## config.mk

```make
export PLATFORM = asap7
export DESIGN_NAME = fetch_unit
export DESIGN_NICKNAME = d
export VERILOG_FILES = /design/src/rtl/pipeline_pkg.sv /design/src/rtl/fetch_pc_counter.sv /design/src/rtl/fetch_unit.sv
export SDC_FILE = /design/constraint.sdc
export NUM_CORES = 1
export LEC_CHECK = 0
export ABC_CLOCK_PERIOD_IN_PS = 160
export BUFFER_PORTS_ARGS = -buffer_cell BUFx2_ASAP7_75t_R
export CELL_PAD_IN_SITES_DETAIL_PLACEMENT = 1
export CELL_PAD_IN_SITES_GLOBAL_PLACEMENT = 2
export CORE_UTILIZATION = 31
export CORNER = BC
export CTS_CLUSTER_DIAMETER = 10
export CTS_CLUSTER_SIZE = 25
export DETAILED_ROUTE_END_ITERATION = 10
export GPL_ROUTABILITY_DRIVEN = 1
export PLACE_DENSITY_LB_ADDON = 0.1
export SLEW_MARGIN = 40
export SYNTH_ARGS = -nofsm -noshare
export SYNTH_HDL_FRONTEND = slang
export SYNTH_HIERARCHICAL = 1
export SYNTH_MINIMUM_KEEP_SIZE = 0
export SYNTH_SLANG_ARGS = --single-unit
```

## constraint.sdc

```tcl
# times in ps, capacitances in fF
create_clock -name clk -period 160 [get_ports clk]
set_input_delay 8 -clock clk [delete_from_list [all_inputs] [get_ports clk]]
set_output_delay 8 -clock clk [all_outputs]
set_load 2 [all_outputs]
```

## src/rtl/pipeline_pkg.sv

```systemverilog
// Shared pipeline definitions: opcode values (also used by control_unit),
// instruction field positions and the fetch state encoding.
package pipeline_pkg;

  localparam int OPC_W = 5;

  localparam logic [OPC_W-1:0] OP_BUBBLE = 5'b00000;
  localparam logic [OPC_W-1:0] OP_LDM    = 5'b00001;
  localparam logic [OPC_W-1:0] OP_STD    = 5'b00010;
  localparam logic [OPC_W-1:0] OP_ADD    = 5'b00011;
  localparam logic [OPC_W-1:0] OP_NOT    = 5'b00100;
  localparam logic [OPC_W-1:0] OP_NOP    = 5'b00101;

  // Field positions inside a 16-bit instruction word; bits [4:0] are unused.
  localparam int OPC_HI  = 15;
  localparam int OPC_LO  = 11;
  localparam int RDST_HI = 10;
  localparam int RDST_LO = 8;
  localparam int RSRC_HI = 7;
  localparam int RSRC_LO = 5;

  typedef enum logic {
    S_FETCH = 1'b0,
    S_IMM   = 1'b1
  } fetch_state_t;

  // True for every opcode the decoder knows, including LDM.
  function automatic logic is_legal_op(input logic [OPC_W-1:0] opc);
    return (opc == OP_LDM) || (opc == OP_STD) || (opc == OP_ADD) ||
           (opc == OP_NOT) || (opc == OP_NOP);
  endfunction

endpackage

```

## src/rtl/fetch_pc_counter.sv

```systemverilog
// Program counter for the fetch stage: reset value, redirect load, hold and
// increment that wraps modulo 2^ADDR_W.
module fetch_pc_counter #(
  parameter int ADDR_W   = 10,
  parameter int RESET_PC = 0
) (
  input  logic              clk,
  input  logic              rst,
  input  logic              load,
  input  logic [ADDR_W-1:0] load_pc,
  input  logic              hold,
  output logic [ADDR_W-1:0] pc
);

  localparam logic [ADDR_W-1:0] RESET_VAL = ADDR_W'(RESET_PC);

  logic [ADDR_W-1:0] pc_reg;

  // Redirect wins over hold; otherwise step by one and let the adder wrap.
  always_ff @(posedge clk or posedge rst) begin
    if (rst) begin
      pc_reg <= RESET_VAL;
    end else if (load) begin
      pc_reg <= load_pc;
    end else if (!hold) begin
      pc_reg <= pc_reg + 1'b1;
    end
  end

  assign pc = pc_reg;

endmodule

```

## src/rtl/fetch_unit.sv

```systemverilog
// Fetch stage: addresses instruction memory from the PC, splits each word into
// opcode/rdst/rsrc and registers them into the IF/ID buffer. LDM takes two
// words (opcode word then immediate). Optional performance counters are built
// when FETCH_PERF_CNT_EN is defined.
module fetch_unit
  import pipeline_pkg::*;
#(
  parameter int N        = 5,
  parameter int ADDR_W   = 10,
  parameter int DATA_W   = 16,
  parameter int RESET_PC = 0
) (
  input  logic              clk,
  input  logic              rst,
  output logic [ADDR_W-1:0] inst_addr,
  input  logic [DATA_W-1:0] inst_data,
  input  logic              stall,
  input  logic              flush,
  input  logic [ADDR_W-1:0] redirect_pc,
  output logic [N-1:0]      op_code,
  output logic [2:0]        rdst,
  output logic [2:0]        rsrc,
  output logic [DATA_W-1:0] imm,
  output logic              if_valid,
  output logic              illegal_op
`ifdef FETCH_PERF_CNT_EN
  ,
  output logic [31:0]       perf_fetched,
  output logic [31:0]       perf_bubbles
`endif
);

  fetch_state_t      state_reg, state_next;
  logic [N-1:0]      op_code_reg, op_code_next;
  logic [2:0]        rdst_reg, rdst_next;
  logic [2:0]        rsrc_reg, rsrc_next;
  logic [DATA_W-1:0] imm_reg, imm_next;
  logic              if_valid_reg, if_valid_next;
  logic              illegal_reg, illegal_next;
  logic [2:0]        ldm_rdst_reg, ldm_rdst_next;
  logic [2:0]        ldm_rsrc_reg, ldm_rsrc_next;

  logic [OPC_W-1:0]  opc;
  logic [2:0]        word_rdst;
  logic [2:0]        word_rsrc;
  logic              unused_low_bits;

  assign opc             = inst_data[OPC_HI:OPC_LO];
  assign word_rdst       = inst_data[RDST_HI:RDST_LO];
  assign word_rsrc       = inst_data[RSRC_HI:RSRC_LO];
  assign unused_low_bits = ^inst_data[RSRC_LO-1:0];

  fetch_pc_counter #(
    .ADDR_W   (ADDR_W),
    .RESET_PC (RESET_PC)
  ) u_pc (
    .clk     (clk),
    .rst     (rst),
    .load    (flush),
    .load_pc (redirect_pc),
    .hold    (stall),
    .pc      (inst_addr)
  );

  // Next-state and IF/ID contents: flush beats stall, stall freezes everything.
  always_comb begin
    state_next    = state_reg;
    op_code_next  = op_code_reg;
    rdst_next     = rdst_reg;
    rsrc_next     = rsrc_reg;
    imm_next      = imm_reg;
    if_valid_next = if_valid_reg;
    illegal_next  = 1'b0;
    ldm_rdst_next = ldm_rdst_reg;
    ldm_rsrc_next = ldm_rsrc_reg;

    if (flush) begin
      // Any half-fetched LDM is dropped here.
      state_next    = S_FETCH;
      op_code_next  = '0;
      rdst_next     = '0;
      rsrc_next     = '0;
      imm_next      = '0;
      if_valid_next = 1'b0;
    end else if (!stall) begin
      // Bubble unless a case below emits a real instruction.
      op_code_next  = '0;
      rdst_next     = '0;
      rsrc_next     = '0;
      imm_next      = '0;
      if_valid_next = 1'b0;
      case (state_reg)
        S_FETCH: begin
          if (opc == OP_LDM) begin
            ldm_rdst_next = word_rdst;
            ldm_rsrc_next = word_rsrc;
            state_next    = S_IMM;
          end else if (opc == OP_BUBBLE) begin
            state_next = S_FETCH;
          end else if (is_legal_op(opc)) begin
            op_code_next  = N'(opc);
            rdst_next     = word_rdst;
            rsrc_next     = word_rsrc;
            if_valid_next = 1'b1;
          end else begin
            illegal_next = 1'b1;
          end
        end
        S_IMM: begin
          op_code_next  = N'(OP_LDM);
          rdst_next     = ldm_rdst_reg;
          rsrc_next     = ldm_rsrc_reg;
          imm_next      = inst_data;
          if_valid_next = 1'b1;
          state_next    = S_FETCH;
        end
        default: state_next = S_FETCH;
      endcase
    end
  end

  // State and IF/ID buffer registers.
  always_ff @(posedge clk or posedge rst) begin
    if (rst) begin
      state_reg    <= S_FETCH;
      op_code_reg  <= '0;
      rdst_reg     <= '0;
      rsrc_reg     <= '0;
      imm_reg      <= '0;
      if_valid_reg <= 1'b0;
      illegal_reg  <= 1'b0;
      ldm_rdst_reg <= '0;
      ldm_rsrc_reg <= '0;
    end else begin
      state_reg    <= state_next;
      op_code_reg  <= op_code_next;
      rdst_reg     <= rdst_next;
      rsrc_reg     <= rsrc_next;
      imm_reg      <= imm_next;
      if_valid_reg <= if_valid_next;
      illegal_reg  <= illegal_next;
      ldm_rdst_reg <= ldm_rdst_next;
      ldm_rsrc_reg <= ldm_rsrc_next;
    end
  end

  assign op_code    = op_code_reg;
  assign rdst       = rdst_reg;
  assign rsrc       = rsrc_reg;
  assign imm        = imm_reg;
  assign if_valid   = if_valid_reg;
  assign illegal_op = illegal_reg;

`ifdef FETCH_PERF_CNT_EN
  // Index 0 counts valid cycles, index 1 bubble cycles; stalled cycles are ignored.
  logic [1:0] perf_inc;
  assign perf_inc[0] = if_valid_reg & ~stall;
  assign perf_inc[1] = ~if_valid_reg & ~stall;

  generate
    for (genvar gi = 0; gi < 2; gi++) begin : g_perf
      logic [31:0] cnt_reg;
      // Saturating event counter.
      always_ff @(posedge clk or posedge rst) begin
        if (rst) begin
          cnt_reg <= '0;
        end else if (perf_inc[gi] && (cnt_reg != '1)) begin
          cnt_reg <= cnt_reg + 32'd1;
        end
      end
    end
  endgenerate

  assign perf_fetched = g_perf[0].cnt_reg;
  assign perf_bubbles = g_perf[1].cnt_reg;
`endif

endmodule

```

# After elaboration in Yosys (flattened, before gate mapping)
# Index checks and enable logic that the tools add are counted.
# W data, S select, Z words.
# totals
output_inout_bits	39
reg_bits	46
# op_classes
reduce_logical	6
n_addsub	1
bitwise_logic	3
muxes	39
eq_ne	6
# ops
op	count
$mux W16	3
$mux W3	10
$mux W5	5
$mux W10	2
$mux W1	14
$pmux W3 S2	2
$add A10 B1 Y10 const B	1
$eq A5 B2 Y1 const B	2
$eq A5 B3 Y1 const B	2
$pmux W5 S2	1
$eq A5 B1 Y1 const B	1
$logic_not A5 Y1	1
$logic_or A1 B1 Y1	4
$pmux W1 S2	2
$reduce_and A4 Y1	1
$not A1 Y1	3
$ne A2 B1 Y1 const B	1

# Logic depth before layout (Yosys ltp)
# Gate-level depths: netlist of the first run.
# logic_depth
word_depth	11
ltp_mapped	5
ltp_nobuf	4

# Hierarchy
# The synthesis of the first run kept the hierarchy.
# by_module_without_submodules
mod	cells_per_inst	area_each_um2	instances
fetch_unit	157	23.488	1
fetch_pc_counter	64	8.792	1

# Least setup slack after synthesis of the first run
# OpenSTA, ideal clock, no wires.
# synth_path
path_kind	register -> register
start	register u_pc.pc_reg[0] (netlist: u_pc/pc[0])
end	register u_pc.pc_reg[8] (netlist: u_pc/pc[8])
stages_incl_launch_ff	5
setup_time_ps	14.7
period_less_slack_ps	163.0
path_slack_ps	-3.0
t_arrival_ps	148.3
path_cell_list	DFFASRHQNx1 -> OR3x2 -> OR5x1 -> XNOR2x1 -> AO21x2
# synth_between
elab_chain_len	3
# synth_lines
item	line_no	text
from (decl)	fetch_pc_counter.sv:17	logic [ADDR_W-1:0] pc_reg;
from (signal assigned)	fetch_pc_counter.sv:24	pc_reg <= load_pc;
from (signal assigned)	fetch_pc_counter.sv:26	pc_reg <= pc_reg + 1'b1;
$add A10 B1 Y10	fetch_pc_counter.sv:26	
$mux W10	fetch_pc_counter.sv:25	end else if (!hold) begin
$mux W10	fetch_pc_counter.sv:23	end else if (load) begin
# No other way between the ends. The select of a mux whose other input is x is not followed.
# A chain may end at the register's enable or synchronous reset.

# Worst setup path after layout of the first run
# layout_path
start	register u_pc.pc_reg[0] (netlist: u_pc/pc[0])
end	register u_pc.pc_reg[3] (netlist: u_pc/pc[3])
# The elaborated chain is that of the path after synthesis.

==> results of run 1 <==
[through the flow]
step | worst slack (ps) | area, sq um | hold WS, ps | total power, W | util (%)
3_5_place_dp | 4.48 | 41.3 | 22.2 | 0.000503 | 40.7
6_report | 4.33 | 47.2 | 2.28 | 0.000823 | 46.5
2_1_floorplan | -1.19 | 34.2 | 6.10 | 0.000441 | -
5_1_grt | 0.0769 | 47.2 | 0.180 | 0.000852 | 46.5
4_1_cts | 1.43 | 47.0 | 0.0702 | 0.000828 | 46.4
3_3_place_gp | 6.11 | 41.3 | 22.1 | 0.000502 | 40.7
[area by class of cell]
cell class / instances / area share [%]
Timing Repair Buffer: 147 / 23.2
Inverter: 49 / 4.57
Tap cell: 74 / 4.57
Tie cell: 46 / 4.27
Clock buffer: 8 / 2.13
Sequential cell: 44 / 35.4
Multi-Input combinational cell: 112 / 25.9
[worst paths after layout]
kind	from	cells past startpoint	to	slack (ps)
max	u_pc/pc[0]$_DFFE_PP0P_	4	u_pc/pc[3]$_DFFE_PP0P_	4
min	inst_data[12]	4	illegal_op$_DFF_PP0_	2
max reg2reg	u_pc/pc[0]$_DFFE_PP0P_	4	u_pc/pc[3]$_DFFE_PP0P_	4
min reg2reg	imm[13]$_DFFE_PP0P_	2	imm[13]$_DFFE_PP0P_	50
max in group asynchronous	rst	7	u_pc/pc[8]$_DFFE_PP0P_	109
min in group asynchronous	rst	6	u_pc/pc[2]$_DFFE_PP0P_	11
[cell usage in the layout, fill, tap and decap left out, types with 3 or more instances in the layout]
cell,synthesis,final
AND2x2,8,8
AND3x1,10,10
AND4x1,6,6
AO21x1,7,7
AO221x1,6,6
AO32x1,19,19
BUFx2,10,138
BUFx3,1,14
DFFASRHQNx1,44,44
INVx1,48,48
NAND2x1,6,6
OA21x2,10,10
OR3x1,5,5
OR3x2,3,3
OR4x1,7,7
TIEHIx1,2,44
XNOR2x2,4,4
[logic make-up after synthesis]
group | after synthesis
compound gates | 48
xor+xnor | 8
buf+inv | 62
flops | 44
other cells | 3
simple gates | 56
[layer usage]
metal | vias to the layer above | global-route usage, % | routed length [um] | part of all wire [%]
M6 | 0 | 0 | 0 | 0
M2 | 1521 | 13.7 | 318 | 39
M1 | 1068 | - | - | -
M4 | 43 | 2.67 | 52 | 6.4
M5 | 0 | 2.29 | 37 | 4.5
M3 | 114 | 14.6 | 409 | 50
M7 | - | 0 | 0 | 0
[repair_timing]
| action | CTS | global route |
|---|---|---|
| hold buffers | 65 | 2 |
| endpoints found under the setup margin | 0 | 1 |
| endpoints found under the hold margin | 87 | 2 |
[power by group through the flow]
stage / clock network (W) / logic, W / registers [W]
after floorplan: 0 / 0.000120 / 0.000320
after global placement: 0 / 0.000185 / 0.000318
after detailed placement: 0 / 0.000185 / 0.000318
after CTS: 0.000298 / 0.000220 / 0.000309
after global routing: 0.000309 / 0.000232 / 0.000311
final: 0.000293 / 0.000220 / 0.000309
[worst max-delay path, cell delays in order, from the launching register on]
cell and delay [ps]:
DFFASRHQNx1 50, OR3x2 34, OR2x4 28, XNOR2x2 21, AO21x1 13
==> metrics.json, run 1 <==
{
  "cells_and_area": {
    "stdcell_count": 480,
    "drive_gt1_share_pct": 46.8,
    "antenna_cells": 0,
    "largest_register_ffs": 16,
    "multiInputGateArea_sq_um": 12.2,
    "nFillCells": 737,
    "seqCellArea_sq_um": 16.7,
    "area_growth_syn_to_layout_pct": 46.1,
    "nNetsFinal": 435
  },
  "clock_network": {
    "htree_num_levels": 2,
    "clock-sinks": 44,
    "insertion_delay_ps": 41,
    "path_clk_slew_ps": 31,
    "cts_inserted_buffers": 5,
    "clock_tree_from_tritoncts": "built",
    "clockRootBuffer": "BUFx2",
    "clock_path_buffers": 2,
    "post_cts.repair.setup_buffers": 0,
    "post_cts.resized_instances": 0
  },
  "logic_synthesis": {
    "post_synth_num_cell_types": 35,
    "avgSynthCellArea_sq_um": 0.146,
    "synth.top_cells.by_count": "INVx1, DFFASRHQNx1, AO32x1",
    "synth_top_area_share_pct": 51.7,
    "ys_async_rst_share_pct": 100,
    "yosys_warnings": 33,
    "synthDominantAreaCellType": "DFFASRHQNx1",
    "netlist_area_sq_um": 32.3,
    "synth_xor_xnor_area_share_pct": 4.07,
    "post_synthesis_compound_gate_area_fraction_pct": 17.0,
    "yosys.cell_count.top_type": "INVx1",
    "postSynthRegisterBits": 44,
    "synth_fa_ha_area_share_pct": 0,
    "combinational_family_with_the_most_area_after_synthesis": "compound AO/OA/AOI/OAI gates",
    "synth-simple-area-share_pct": 16.8,
    "synthesis.instances": 221,
    "fraction_of_the_yosys_area_taken_by_sequential_cells_pct": 51.7,
    "synthFlopType": "DFFASRHQNx1",
    "ys_top_cells_by_area": "DFFASRHQNx1, AO32x1, INVx1"
  },
  "placement": {
    "globalplace.congestion": 0.530,
    "buffer_ports.inserted": 66,
    "place.detailed.instances": 405,
    "dp_hpwl_um": 579
  },
  "floorplanning": {
    "dieHeight_um": 12.2,
    "initial_utilization_pct": 31.8,
    "core_ar_sq_um": 101,
    "placement_rows": 37,
    "top_level_ports": 69,
    "dieWidth_um": 12.2,
    "die_area_sq_um": 149
  },
  "min_path": {
    "min-delay-path-class": "in2reg"
  },
  "power_and_ir_drop": {
    "relative_contribution_of_the_clock_network_to_total_power_pct": 35.7,
    "sw_frac_of_total_pct": 31.2,
    "powerDensity_mw_per_mm2": 17400,
    "power.static_leakage_nw": 22.8,
    "ir_drop_worst_vdd_mv": 4.54,
    "power.internal_w": 0.000566,
    "power_frac_comb_pct": 26.8,
    "switchingPower_w": 0.000256,
    "seq_power_share_pct": 37.6
  },
  "detailed_routing": {
    "vias": 2746,
    "post_drt_via_cell_ratio": 5.72,
    "drt_iter0_drc": 76,
    "drt_pass1_iterations": 3,
    "routed_length_per_placed_instance_um": 1.70,
    "final_antenna_net_count": 0,
    "drcViolationCount": 0,
    "total_routed_length_um": 817
  },
  "sta": {
    "final_hold_viol_count": 0,
    "timing.slew.headroom_pct": 72.7,
    "final.setup.tns_ps": 0,
    "finalClockSkew_ps": 3.72,
    "timing.final.setup_violations": 0,
    "final.min_clock_period_ps": 156,
    "actual_transition_at_the_worst_max_transition_pin_ps": 87.3,
    "max_freq_mhz": 6420,
    "grt_setup_unrepaired": "no",
    "timing_max_transition_violations_final": 0,
    "layout_worst_path_cycle_share_pct": 97.3
  },
  "setup_path": {
    "cp-start-kind": "register",
    "worst_ep_arrival_time_ps": 188,
    "critical_path.endpoint_type": "register",
    "critPathMaxFanout": 6,
    "cp.required_ps": 192,
    "critical_path_class": "reg2reg"
  },
  "global_routing": {
    "grt_start_max_net_pins": 35,
    "grt_pass1_wl_mm": 1.32,
    "grt_util_overall_pct": 6.82,
    "gr-total-overflow": 0,
    "vias_in_the_first_global_route": 2811
  },
  "run_status": {
    "result_of_the_run": "completed"
  },
  "run": {
    "maxCapViolations": 0
  }
}
Power figures use the tool's default switching activity.
==> run 2: changes to the inputs <==
--- a/config.mk
+++ b/config.mk
@@ -16,6 +16,7 @@
 export DETAILED_ROUTE_END_ITERATION = 10
 export GPL_ROUTABILITY_DRIVEN = 1
 export PLACE_DENSITY_LB_ADDON = 0.1
+export SETUP_SLACK_MARGIN = 50.0
 export SLEW_MARGIN = 40
 export SYNTH_ARGS = -nofsm -noshare
 export SYNTH_HDL_FRONTEND = slang
==> run 2 against run 1 <==
Against the previous run: global-route usage increased by 0.59 points; clock power decreased by 20%; critical path depth stayed put; utilization is 4.3 points higher; critical endpoint is now u_pc/pc[8]$_DFFE_PP0P_.
==> metrics.json, run 2 (synthesis results as in run 1) <==
{
  "min_path": {
    "min-delay-path-class": "in2reg",
    "whs_path_depth": {"value": 4, "change": "unchanged"},
    "hold-path-endpoint": "u_pc/pc[8]$_DFFE_PP0P_",
    "hold_start": "redirect_pc[8]"
  },
  "sta": {
    "final.min_clock_period": {"value": 160, "unit": "ps", "change": "+3.87 ps"},
    "final_hold_viol_count": {"value": 0, "change": "unchanged"},
    "max_freq": {"value": 6270, "unit": "MHz", "change": "-2.4%"},
    "final.setup.tns": {"value": 0, "unit": "ps", "change": "unchanged"},
    "finalClockSkew": {"value": 4.25, "unit": "ps", "change": "+0.523 ps"},
    "actual_transition_at_the_worst_max_transition_pin": {"value": 80.5, "unit": "ps", "change": "-6.74 ps"},
    "timing.slew.headroom": {"value": 74.8, "unit": "%", "change": "+2.1 points"},
    "timing_max_transition_violations_final": {"value": 0, "change": "unchanged"},
    "timing.final.setup_violations": {"value": 0, "change": "unchanged"},
    "layout_worst_path_cycle_share": {"value": 99.7, "unit": "%", "change": "+2.4 points"},
    "grt_setup_unrepaired": "yes"
  },
  "power_and_ir_drop": {
    "power.static_leakage": {"value": 28.0, "unit": "nW", "change": "+23%"},
    "seq_power_share": {"value": 38.1, "unit": "%", "change": "+0.5 points"},
    "powerDensity": {"value": 15700, "unit": "mW/mm^2", "change": "-9.8%"},
    "power.internal": {"value": 0.000541, "unit": "W", "change": "-4.5%"},
    "sw_frac_of_total": {"value": 33.2, "unit": "%", "change": "+2.1 points"},
    "relative_contribution_of_the_clock_network_to_total_power": {"value": 28.9, "unit": "%", "change": "-6.8 points"},
    "power_frac_comb": {"value": 33.0, "unit": "%", "change": "+6.2 points"},
    "ir_drop_worst_vdd": {"value": 4.29, "unit": "mV", "change": "-5.5%"},
    "switchingPower": {"value": 0.000269, "unit": "W", "change": "+5.1%"},
    "post-layout-total-power": {"value": 0.000810, "unit": "W", "change": "-1.5%"}
  },
  "floorplanning": {
    "placement_rows": {"value": 37, "change": "unchanged"},
    "top_level_ports": {"value": 69, "change": "unchanged"},
    "core_ar": {"value": 101, "unit": "sq um", "change": "unchanged"},
    "dieHeight": {"value": 12.2, "unit": "um", "change": "unchanged"},
    "die_area": {"value": 149, "unit": "sq um", "change": "unchanged"},
    "dieWidth": {"value": 12.2, "unit": "um", "change": "unchanged"},
    "initial_utilization": {"value": 31.8, "unit": "%", "change": "unchanged"}
  },
  "detailed_routing": {
    "vias": {"value": 2955, "change": "+7.6%"},
    "post_drt_via_cell_ratio": {"value": 5.76, "change": "+0.69%"},
    "detailroute.wirelength.m4": {"value": 54, "unit": "um", "change": "+3.8%"},
    "routed_length_per_placed_instance": {"value": 1.69, "unit": "um", "change": "-0.59%"},
    "m2_layer_wirelength_in_the_final_routing": {"value": 343, "unit": "um", "change": "+7.9%"},
    "drt_pass1_iterations": {"value": 3, "change": "unchanged"},
    "final_antenna_net_count": {"value": 0, "change": "unchanged"},
    "total_routed_length": {"value": 868, "unit": "um", "change": "+6.2%"},
    "wl_m3": {"value": 429, "unit": "um", "change": "+4.9%"},
    "drt_iter0_drc": {"value": 84, "change": "+11%"},
    "drcViolationCount": {"value": 0, "change": "unchanged"}
  },
  "clock_network": {
    "cts_inserted_buffers": {"value": 5, "change": "unchanged"},
    "clock-sinks": {"value": 44, "change": "unchanged"},
    "htree_num_levels": {"value": 2, "change": "unchanged"},
    "insertion_delay": {"value": 41, "unit": "ps", "change": "about the same"},
    "path_clk_slew": {"value": 30, "unit": "ps", "change": "about the same"},
    "clock_path_buffers": {"value": 2, "change": "unchanged"},
    "clock_tree_from_tritoncts": "built",
    "clockRootBuffer": "BUFx2"
  },
  "setup_path": {
    "critical_path_class": "reg2reg",
    "crit-reg2reg-capture": "u_pc/pc[8]$_DFFE_PP0P_",
    "worst_ep_arrival_time": {"value": 187, "unit": "ps", "change": "about the same"},
    "critical_path.endpoint_type": "register",
    "critical_path.cell_chain": "OR3x2 -> OR5x1 -> XNOR2x1 -> AO21x2",
    "worst-r2r-cell-count": {"value": 4, "change": "unchanged"},
    "critPathMaxFanout": {"value": 6, "change": "unchanged"},
    "cp_slowest_stage_delay": {"value": 54, "unit": "ps", "change": "+3 ps"},
    "cp.required": {"value": 187, "unit": "ps", "change": "-5 ps"},
    "timing.reg2reg.setup_slack": {"value": 0.5, "unit": "ps", "change": "-4 ps"},
    "critical_path.slowest_cell": "DFFASRHQNx1",
    "r2r_start": "u_pc/pc[1]$_DFFE_PP0P_",
    "critical-path-top-delay-family": "simple AND/OR/NAND/NOR gates",
    "cp_num_buf_inv": {"value": 0, "change": "unchanged"},
    "cp-start-kind": "register"
  },
  "placement": {
    "dp_hpwl": {"value": 571, "unit": "um", "change": "-1.4%"},
    "buffer_ports.inserted": {"value": 66, "change": "unchanged"},
    "detailed_place.area": {"value": 41.7, "unit": "sq um", "change": "+0.92%"},
    "globalplace.congestion": {"value": 0.531, "change": "+0.15%"}
  },
  "global_routing": {
    "grt_pass1_wl": {"value": 1.41, "unit": "mm", "change": "+7.2%"},
    "vias_in_the_first_global_route": {"value": 3007, "change": "+7.0%"},
    "gr-total-overflow": {"value": 0, "change": "unchanged"},
    "grt_util_overall": {"value": 7.42, "unit": "%", "change": "+0.59 points"},
    "grt_start_max_net_pins": {"value": 35, "change": "unchanged"}
  },
  "cells_and_area": {
    "antenna_cells": {"value": 0, "change": "unchanged"},
    "finalInstanceArea": {"value": 51.5, "unit": "sq um", "change": "+9.2%"},
    "largest_register_ffs": {"value": 16, "change": "unchanged"},
    "area_growth_syn_to_layout_pct": 59.6,
    "drive_gt1_share": {"value": 53.5, "unit": "%", "change": "+6.7 points"},
    "nFillCells": {"value": 780, "change": "+5.8%"},
    "most_used_cells_in_the_layout_excluding_fill_and_tap_cells": "BUFx2, BUFx3, DFFASRHQNx1, TIEHIx1, INVx1",
    "final_common_cell": "BUFx2",
    "post-route-util": {"value": 50.8, "unit": "%", "change": "+4.3 points"},
    "nNetsFinal": {"value": 468, "change": "+7.6%"}
  },
  "run": {
    "maxCapViolations": {"value": 0, "change": "unchanged"}
  },
  "run_status": {
    "result_of_the_run": "completed"
  }
}
run 2: power groups by stage:
stage                     sequential (W)  clock [W]  combinational (W)
after detailed placement        0.000319          0           0.000187
after CTS                       0.000309   0.000241           0.000259
final                           0.000309   0.000234           0.000267
after global placement          0.000319          0           0.000187
after global routing            0.000311   0.000253           0.000281
after floorplan                 0.000320          0           0.000122
run 2: worst min-delay path, delay by kind of cell:
family,cells,cell delay [ps]
buf+inv,2,22
compound gates,1,14
simple gates,1,13
run 2: through the flow:
step	worst slack, ps	hold slack [ps]	cells
after floorplan	-1.03	6.10	264
after global placement	-0.665	21.2	406
after detailed placement	-2.72	21.5	406
after CTS	-0.715	0.217	506
after global routing	-3.44	0.752	513
final	0.453	3.21	513
run 2: worst max-delay path by stage:
stage                                start                     end  slack (ps)  cells past startpoint
finish              u_pc/pc[1]$_DFFE_PP0P_  u_pc/pc[8]$_DFFE_PP0P_         0.5                      4
global route        u_pc/pc[1]$_DFFE_PP0P_  u_pc/pc[8]$_DFFE_PP0P_          -3                      4
CTS                 u_pc/pc[1]$_DFFE_PP0P_  u_pc/pc[8]$_DFFE_PP0P_        -0.7                      4
detailed placement  u_pc/pc[1]$_DFFE_PP0P_  u_pc/pc[8]$_DFFE_PP0P_          -3                      4
global placement    u_pc/pc[1]$_DFFE_PP0P_  u_pc/pc[8]$_DFFE_PP0P_        -0.7                      4
floorplan           u_pc/pc[0]$_DFFE_PP0P_  u_pc/pc[8]$_DFFE_PP0P_          -1                      4
run 2: what timing repair did:
| item | 4_1_cts | 5_1_grt |
|---|---|---|
| setup buffers | 23 | 4 |
| hold buffers | 66 | 3 |
| cloned | 3 | 0 |
| endpoints found under the hold margin | 84 | 5 |
| gates resized for setup | 62 | 1 |
| setup endpoints to repair | 80 | 81 |
| pin swaps | 11 | 3 |
run 2: area by class of cell:
class                           instances  area, sq um  share of cell area (%)
Sequential cell                        44         16.7                    32.4
Tie cell                               46         2.01                    3.90
Clock inverter                          1       0.0729                   0.141
Timing Repair Buffer                  177         14.6                    28.3
Clock buffer                            7        0.671                    1.30
Multi-Input combinational cell        115         13.0                    25.2
Inverter                               49         2.38                    4.61
Tap cell                               74         2.16                    4.19
run 2: routing by layer:
metal | global-route usage [%] | vias to the layer above | part of all wire [%]
M7 | 0 | - | 0
M6 | 0 | 0 | 0
M5 | 2.54 | 0 | 4.6
M4 | 2.54 | 50 | 6.2
M3 | 14.9 | 111 | 49
M2 | 16.3 | 1656 | 40
M1 | - | 1138 | -
==> run 3: changes to the inputs <==
--- a/config.mk
+++ b/config.mk
@@ -5,12 +5,14 @@
 export SDC_FILE = /design/constraint.sdc
 export NUM_CORES = 1
 export LEC_CHECK = 0
+export ABC_AREA = 1
 export ABC_CLOCK_PERIOD_IN_PS = 160
 export BUFFER_PORTS_ARGS = -buffer_cell BUFx2_ASAP7_75t_R
 export CELL_PAD_IN_SITES_DETAIL_PLACEMENT = 1
 export CELL_PAD_IN_SITES_GLOBAL_PLACEMENT = 2
-export CORE_UTILIZATION = 31
+export CORE_UTILIZATION = 33
 export CORNER = BC
+export CTS_BUF_LIST = BUFx8_ASAP7_75t_R
 export CTS_CLUSTER_DIAMETER = 10
 export CTS_CLUSTER_SIZE = 25
 export DETAILED_ROUTE_END_ITERATION = 10
==> run 3 against run 2 <==
Against the previous run: die area grew 3.5%; first-iteration DRC count is 11% lower; wire length increased by 0.92%; total power up 8.3%; global-route usage fell by 0.23 points; critical endpoint is now ldm_rsrc_reg[0]$_DFFE_PP0P_; largest power group unchanged.
==> metrics.json, run 3 <==
{
  "sta": {
    "finalClockSkew": {"value": 1.51, "unit": "ps", "change": "-2.74 ps"},
    "hold_slack": {"value": 0.411, "unit": "ps", "change": "-2.80 ps"},
    "timing.slew.headroom": {"value": 66.9, "unit": "%", "change": "-8.0 points"},
    "layout_worst_path_cycle_share": {"value": 92.4, "unit": "%", "change": "-7.3 points"},
    "final_hold_viol_count": {"value": 0, "change": "unchanged"},
    "actual_transition_at_the_worst_max_transition_pin": {"value": 106, "unit": "ps", "change": "+25.4 ps"},
    "final.setup.tns": {"value": 0, "unit": "ps", "change": "unchanged"},
    "timing.final.setup_violations": {"value": 0, "change": "unchanged"},
    "grt_setup_unrepaired": "yes",
    "max_freq": {"value": 6760, "unit": "MHz", "change": "+7.9%"},
    "timing_max_transition_violations_final": {"value": 0, "change": "unchanged"},
    "final.min_clock_period": {"value": 148, "unit": "ps", "change": "-11.7 ps"}
  },
  "logic_synthesis": {
    "avgSynthCellArea": {"value": 0.145, "unit": "sq um", "change": "-0.79%"},
    "yosys.cell_count.top_type": "INVx1",
    "synthDominantAreaCellType": "DFFASRHQNx1",
    "synth_top_area_share": {"value": 46.6, "unit": "%", "change": "-5.1 points"},
    "ys_async_rst_share": {"value": 100, "unit": "%", "change": "unchanged"},
    "synth.top_cells.by_count": "INVx1, DFFASRHQNx1, NAND2x1, OAI21x1, AO22x1",
    "synthFlopType": "DFFASRHQNx1",
    "ys_top_cells_by_area": "DFFASRHQNx1, OAI21x1, NAND2x1",
    "synthesis.instances": {"value": 247, "change": "+12%"},
    "postSynthRegisterBits": {"value": 44, "change": "unchanged"},
    "netlist_area": {"value": 35.8, "unit": "sq um", "change": "+11%"},
    "fraction_of_the_yosys_area_taken_by_sequential_cells": {"value": 46.6, "unit": "%", "change": "-5.1 points"},
    "yosys_warnings": {"value": 33, "change": "unchanged"},
    "post_synth_num_cell_types": {"value": 28, "change": "-20%"}
  },
  "detailed_routing": {
    "final_antenna_net_count": {"value": 0, "change": "unchanged"},
    "total_routed_length": {"value": 876, "unit": "um", "change": "+0.92%"},
    "post_drt_via_cell_ratio": {"value": 5.53, "change": "-4.1%"},
    "drt_pass1_iterations": {"value": 2, "change": "-1"},
    "drt_iter0_drc": {"value": 75, "change": "-11%"},
    "vias": {"value": 2907, "change": "-1.6%"},
    "drcViolationCount": {"value": 0, "change": "unchanged"},
    "routed_length_per_placed_instance": {"value": 1.67, "unit": "um", "change": "-1.6%"}
  },
  "setup_path": {
    "worst_path_most_repeated_cell": "NAND2x2",
    "critical_path.endpoint_type": "register",
    "worst_ep_arrival_time": {"value": 171, "unit": "ps", "change": "-16 ps"},
    "critical-path-top-delay-family": "flip-flops",
    "cp_num_buf_inv": {"value": 3, "change": "+3"},
    "worst-r2r-cell-count": {"value": 7, "change": "+3"},
    "worst-path-stages": {"value": 7, "change": "+3"},
    "critical_path_class": "reg2reg",
    "timing.reg2reg.setup_slack": {"value": 12, "unit": "ps", "change": "+12 ps"},
    "cp_slowest_stage_delay": {"value": 56, "unit": "ps", "change": "+3 ps"},
    "critical_path.cell_chain": "INVx3 -> NOR2x2 -> NAND2x2 -> BUFx6f -> INVx8 -> NAND3x2 -> NAND2x2",
    "critical_path.slowest_cell": "DFFASRHQNx1",
    "cp-start-kind": "register",
    "critPathMaxFanout": {"value": 7, "change": "+1"},
    "cp.required": {"value": 183, "unit": "ps", "change": "-4 ps"}
  },
  "floorplanning": {
    "dieWidth": {"value": 12.4, "unit": "um", "change": "+1.7%"},
    "dieHeight": {"value": 12.4, "unit": "um", "change": "+1.7%"},
    "die_area": {"value": 154, "unit": "sq um", "change": "+3.5%"},
    "top_level_ports": {"value": 69, "change": "unchanged"},
    "placement_rows": {"value": 38, "change": "+2.7%"},
    "core_ar": {"value": 106, "unit": "sq um", "change": "+4.9%"},
    "initial_utilization": {"value": 33.6, "unit": "%", "change": "+1.8 points"}
  },
  "power_and_ir_drop": {
    "powerDensity": {"value": 15900, "unit": "mW/mm^2", "change": "+1.0%"},
    "post-layout-total-power": {"value": 0.000878, "unit": "W", "change": "+8.3%"},
    "ir_drop_worst_vdd": {"value": 5.75, "unit": "mV", "change": "+34%"},
    "power.static_leakage": {"value": 31.2, "unit": "nW", "change": "+11%"}
  },
  "clock_network": {
    "cts_inserted_buffers": {"value": 5, "change": "unchanged"},
    "clock_path_buffers": {"value": 2, "change": "unchanged"},
    "clockRootBuffer": "BUFx8",
    "insertion_delay": {"value": 37, "unit": "ps", "change": "-4 ps"},
    "htree_num_levels": {"value": 2, "change": "unchanged"},
    "path_clk_slew": {"value": 14, "unit": "ps", "change": "-16 ps"},
    "clock_tree_from_tritoncts": "built",
    "clock-sinks": {"value": 44, "change": "unchanged"}
  },
  "run": {
    "maxCapViolations": {"value": 0, "change": "unchanged"}
  },
  "global_routing": {
    "grt_start_max_net_pins": {"value": 35, "change": "unchanged"},
    "grt_util_overall": {"value": 7.19, "unit": "%", "change": "-0.23 points"},
    "vias_in_the_first_global_route": {"value": 2963, "change": "-1.5%"},
    "grt_pass1_wl": {"value": 1.40, "unit": "mm", "change": "-0.85%"},
    "gr-total-overflow": {"value": 0, "change": "unchanged"}
  },
  "cells_and_area": {
    "drive_gt1_share": {"value": 51.8, "unit": "%", "change": "-1.8 points"},
    "antenna_cells": {"value": 0, "change": "unchanged"},
    "most_used_cells_in_the_layout_excluding_fill_and_tap_cells": "BUFx3, BUFx2, INVx1, DFFASRHQNx1, TIEHIx1",
    "stdcell_count": {"value": 526, "change": "+2.5%"},
    "largest_register_ffs": {"value": 16, "change": "unchanged"},
    "area_growth_syn_to_layout_pct": 54.3,
    "final_common_cell": "BUFx3",
    "nNetsFinal": {"value": 479, "change": "+2.4%"}
  },
  "placement": {
    "globalplace.congestion": {"value": 0.512, "change": "-3.6%"},
    "dp_hpwl": {"value": 602, "unit": "um", "change": "+5.4%"},
    "place.detailed.instances": {"value": 435, "change": "+7.1%"},
    "buffer_ports.inserted": {"value": 66, "change": "unchanged"}
  },
  "min_path": {
    "min-delay-path-class": "in2reg",
    "whs_path_depth": {"value": 3, "change": "-1"}
  },
  "run_status": {
    "result_of_the_run": "completed"
  }
}
-- run 3: cell types whose count changed after synthesis, sizes merged, moves of 10 or more --
cell	delta
NAND2	+32
OAI21	+26
AO32	-19
AO22	+17
NOR2	+14
AND3	-10
-- run 3: metrics by stage --
step / utilization, % / instance area [sq um] / worst slack (ps)
floorplan: - / 38.5 / 6.91
global placement: 43.1 / 45.8 / 3.15
detailed placement: 43.1 / 45.8 / 1.30
CTS: 50.9 / 54.2 / 13.1
global route: 51.9 / 55.2 / 7.75
finish: 51.9 / 55.2 / 12.1
-- run 3: layout make-up --
| cell class | count | area, sq um |
|---|---|---|
| Sequential cell | 44 | 16.7 |
| Inverter | 58 | 2.95 |
| Fill cell | 779 | 51.1 |
| Clock inverter | 3 | 0.175 |
| Tie cell | 46 | 2.01 |
| Timing Repair inverter | 1 | 0.117 |
| Clock buffer | 5 | 0.875 |
| Timing Repair Buffer | 157 | 13.3 |
| Multi-Input combinational cell | 136 | 16.9 |
| Tap cell | 76 | 2.22 |
-- run 3: cell families (layout without fill, tap and decap cells) --
group | count (synthesis) | after routing | share of synthesized area, %
simple gates | 67 | 67 | 20.3
compound gates | 66 | 66 | 22.1
buf+inv | 64 | 224 | 9.29
flops | 44 | 44 | 46.6
other cells | 3 | 46 | 0.367
xor+xnor | 3 | 3 | 1.34
-- run 3: report_power, final --
| part | internal [W] | switching (W) | total [W] | leakage [nW] |
|---|---|---|---|---|
| Combinational | 0.000130 | 0.000146 | 0.000276 | 25.7 |
| Sequential | 0.000289 | 0.0000171 | 0.000306 | 4.60 |
| Clock | 0.000149 | 0.000147 | 0.000295 | 0.859 |
| Total | 0.000568 | 0.000310 | 0.000878 | 31.2 |
-- run 3: tightest hold or removal path: stages --
cell and delay [ps]:
BUFx2 10, BUFx2 16, AO22x2 15
-- run 3: path summary, 6_finish.rpt --
kind,start,end
max in group asynchronous,rst,rsrc[0]$_DFFE_PP0P_
worst max register to register,state_reg$_DFFE_PP0P_,ldm_rsrc_reg[0]$_DFFE_PP0P_
min in group asynchronous,rst,op_code[1]$_DFFE_PP0P_
worst max-delay path,state_reg$_DFFE_PP0P_,ldm_rsrc_reg[0]$_DFFE_PP0P_
worst min-delay path,inst_data[6],imm[6]$_DFFE_PP0P_
worst min register to register,ldm_rdst_reg[0]$_DFFE_PP0P_,ldm_rdst_reg[0]$_DFFE_PP0P_
-- run 3: what timing repair did --
action,CTS,global route
gates resized for setup,53,23
pin swaps,15,2
endpoints found under the hold margin,54,0
cloned,1,0
endpoints found under the setup margin,78,81
hold buffers,41,0
setup buffers,35,6
-- run 3: metal layers --
metal | routed length (um) | global-route usage [%] | vias up
M5 | 35 | 1.99 | 0
M6 | 0 | 0 | 0
M7 | 0 | 0 | -
M3 | 440 | 15.1 | 128
M4 | 61 | 2.37 | 39
M2 | 339 | 15.6 | 1613
M1 | - | - | 1127
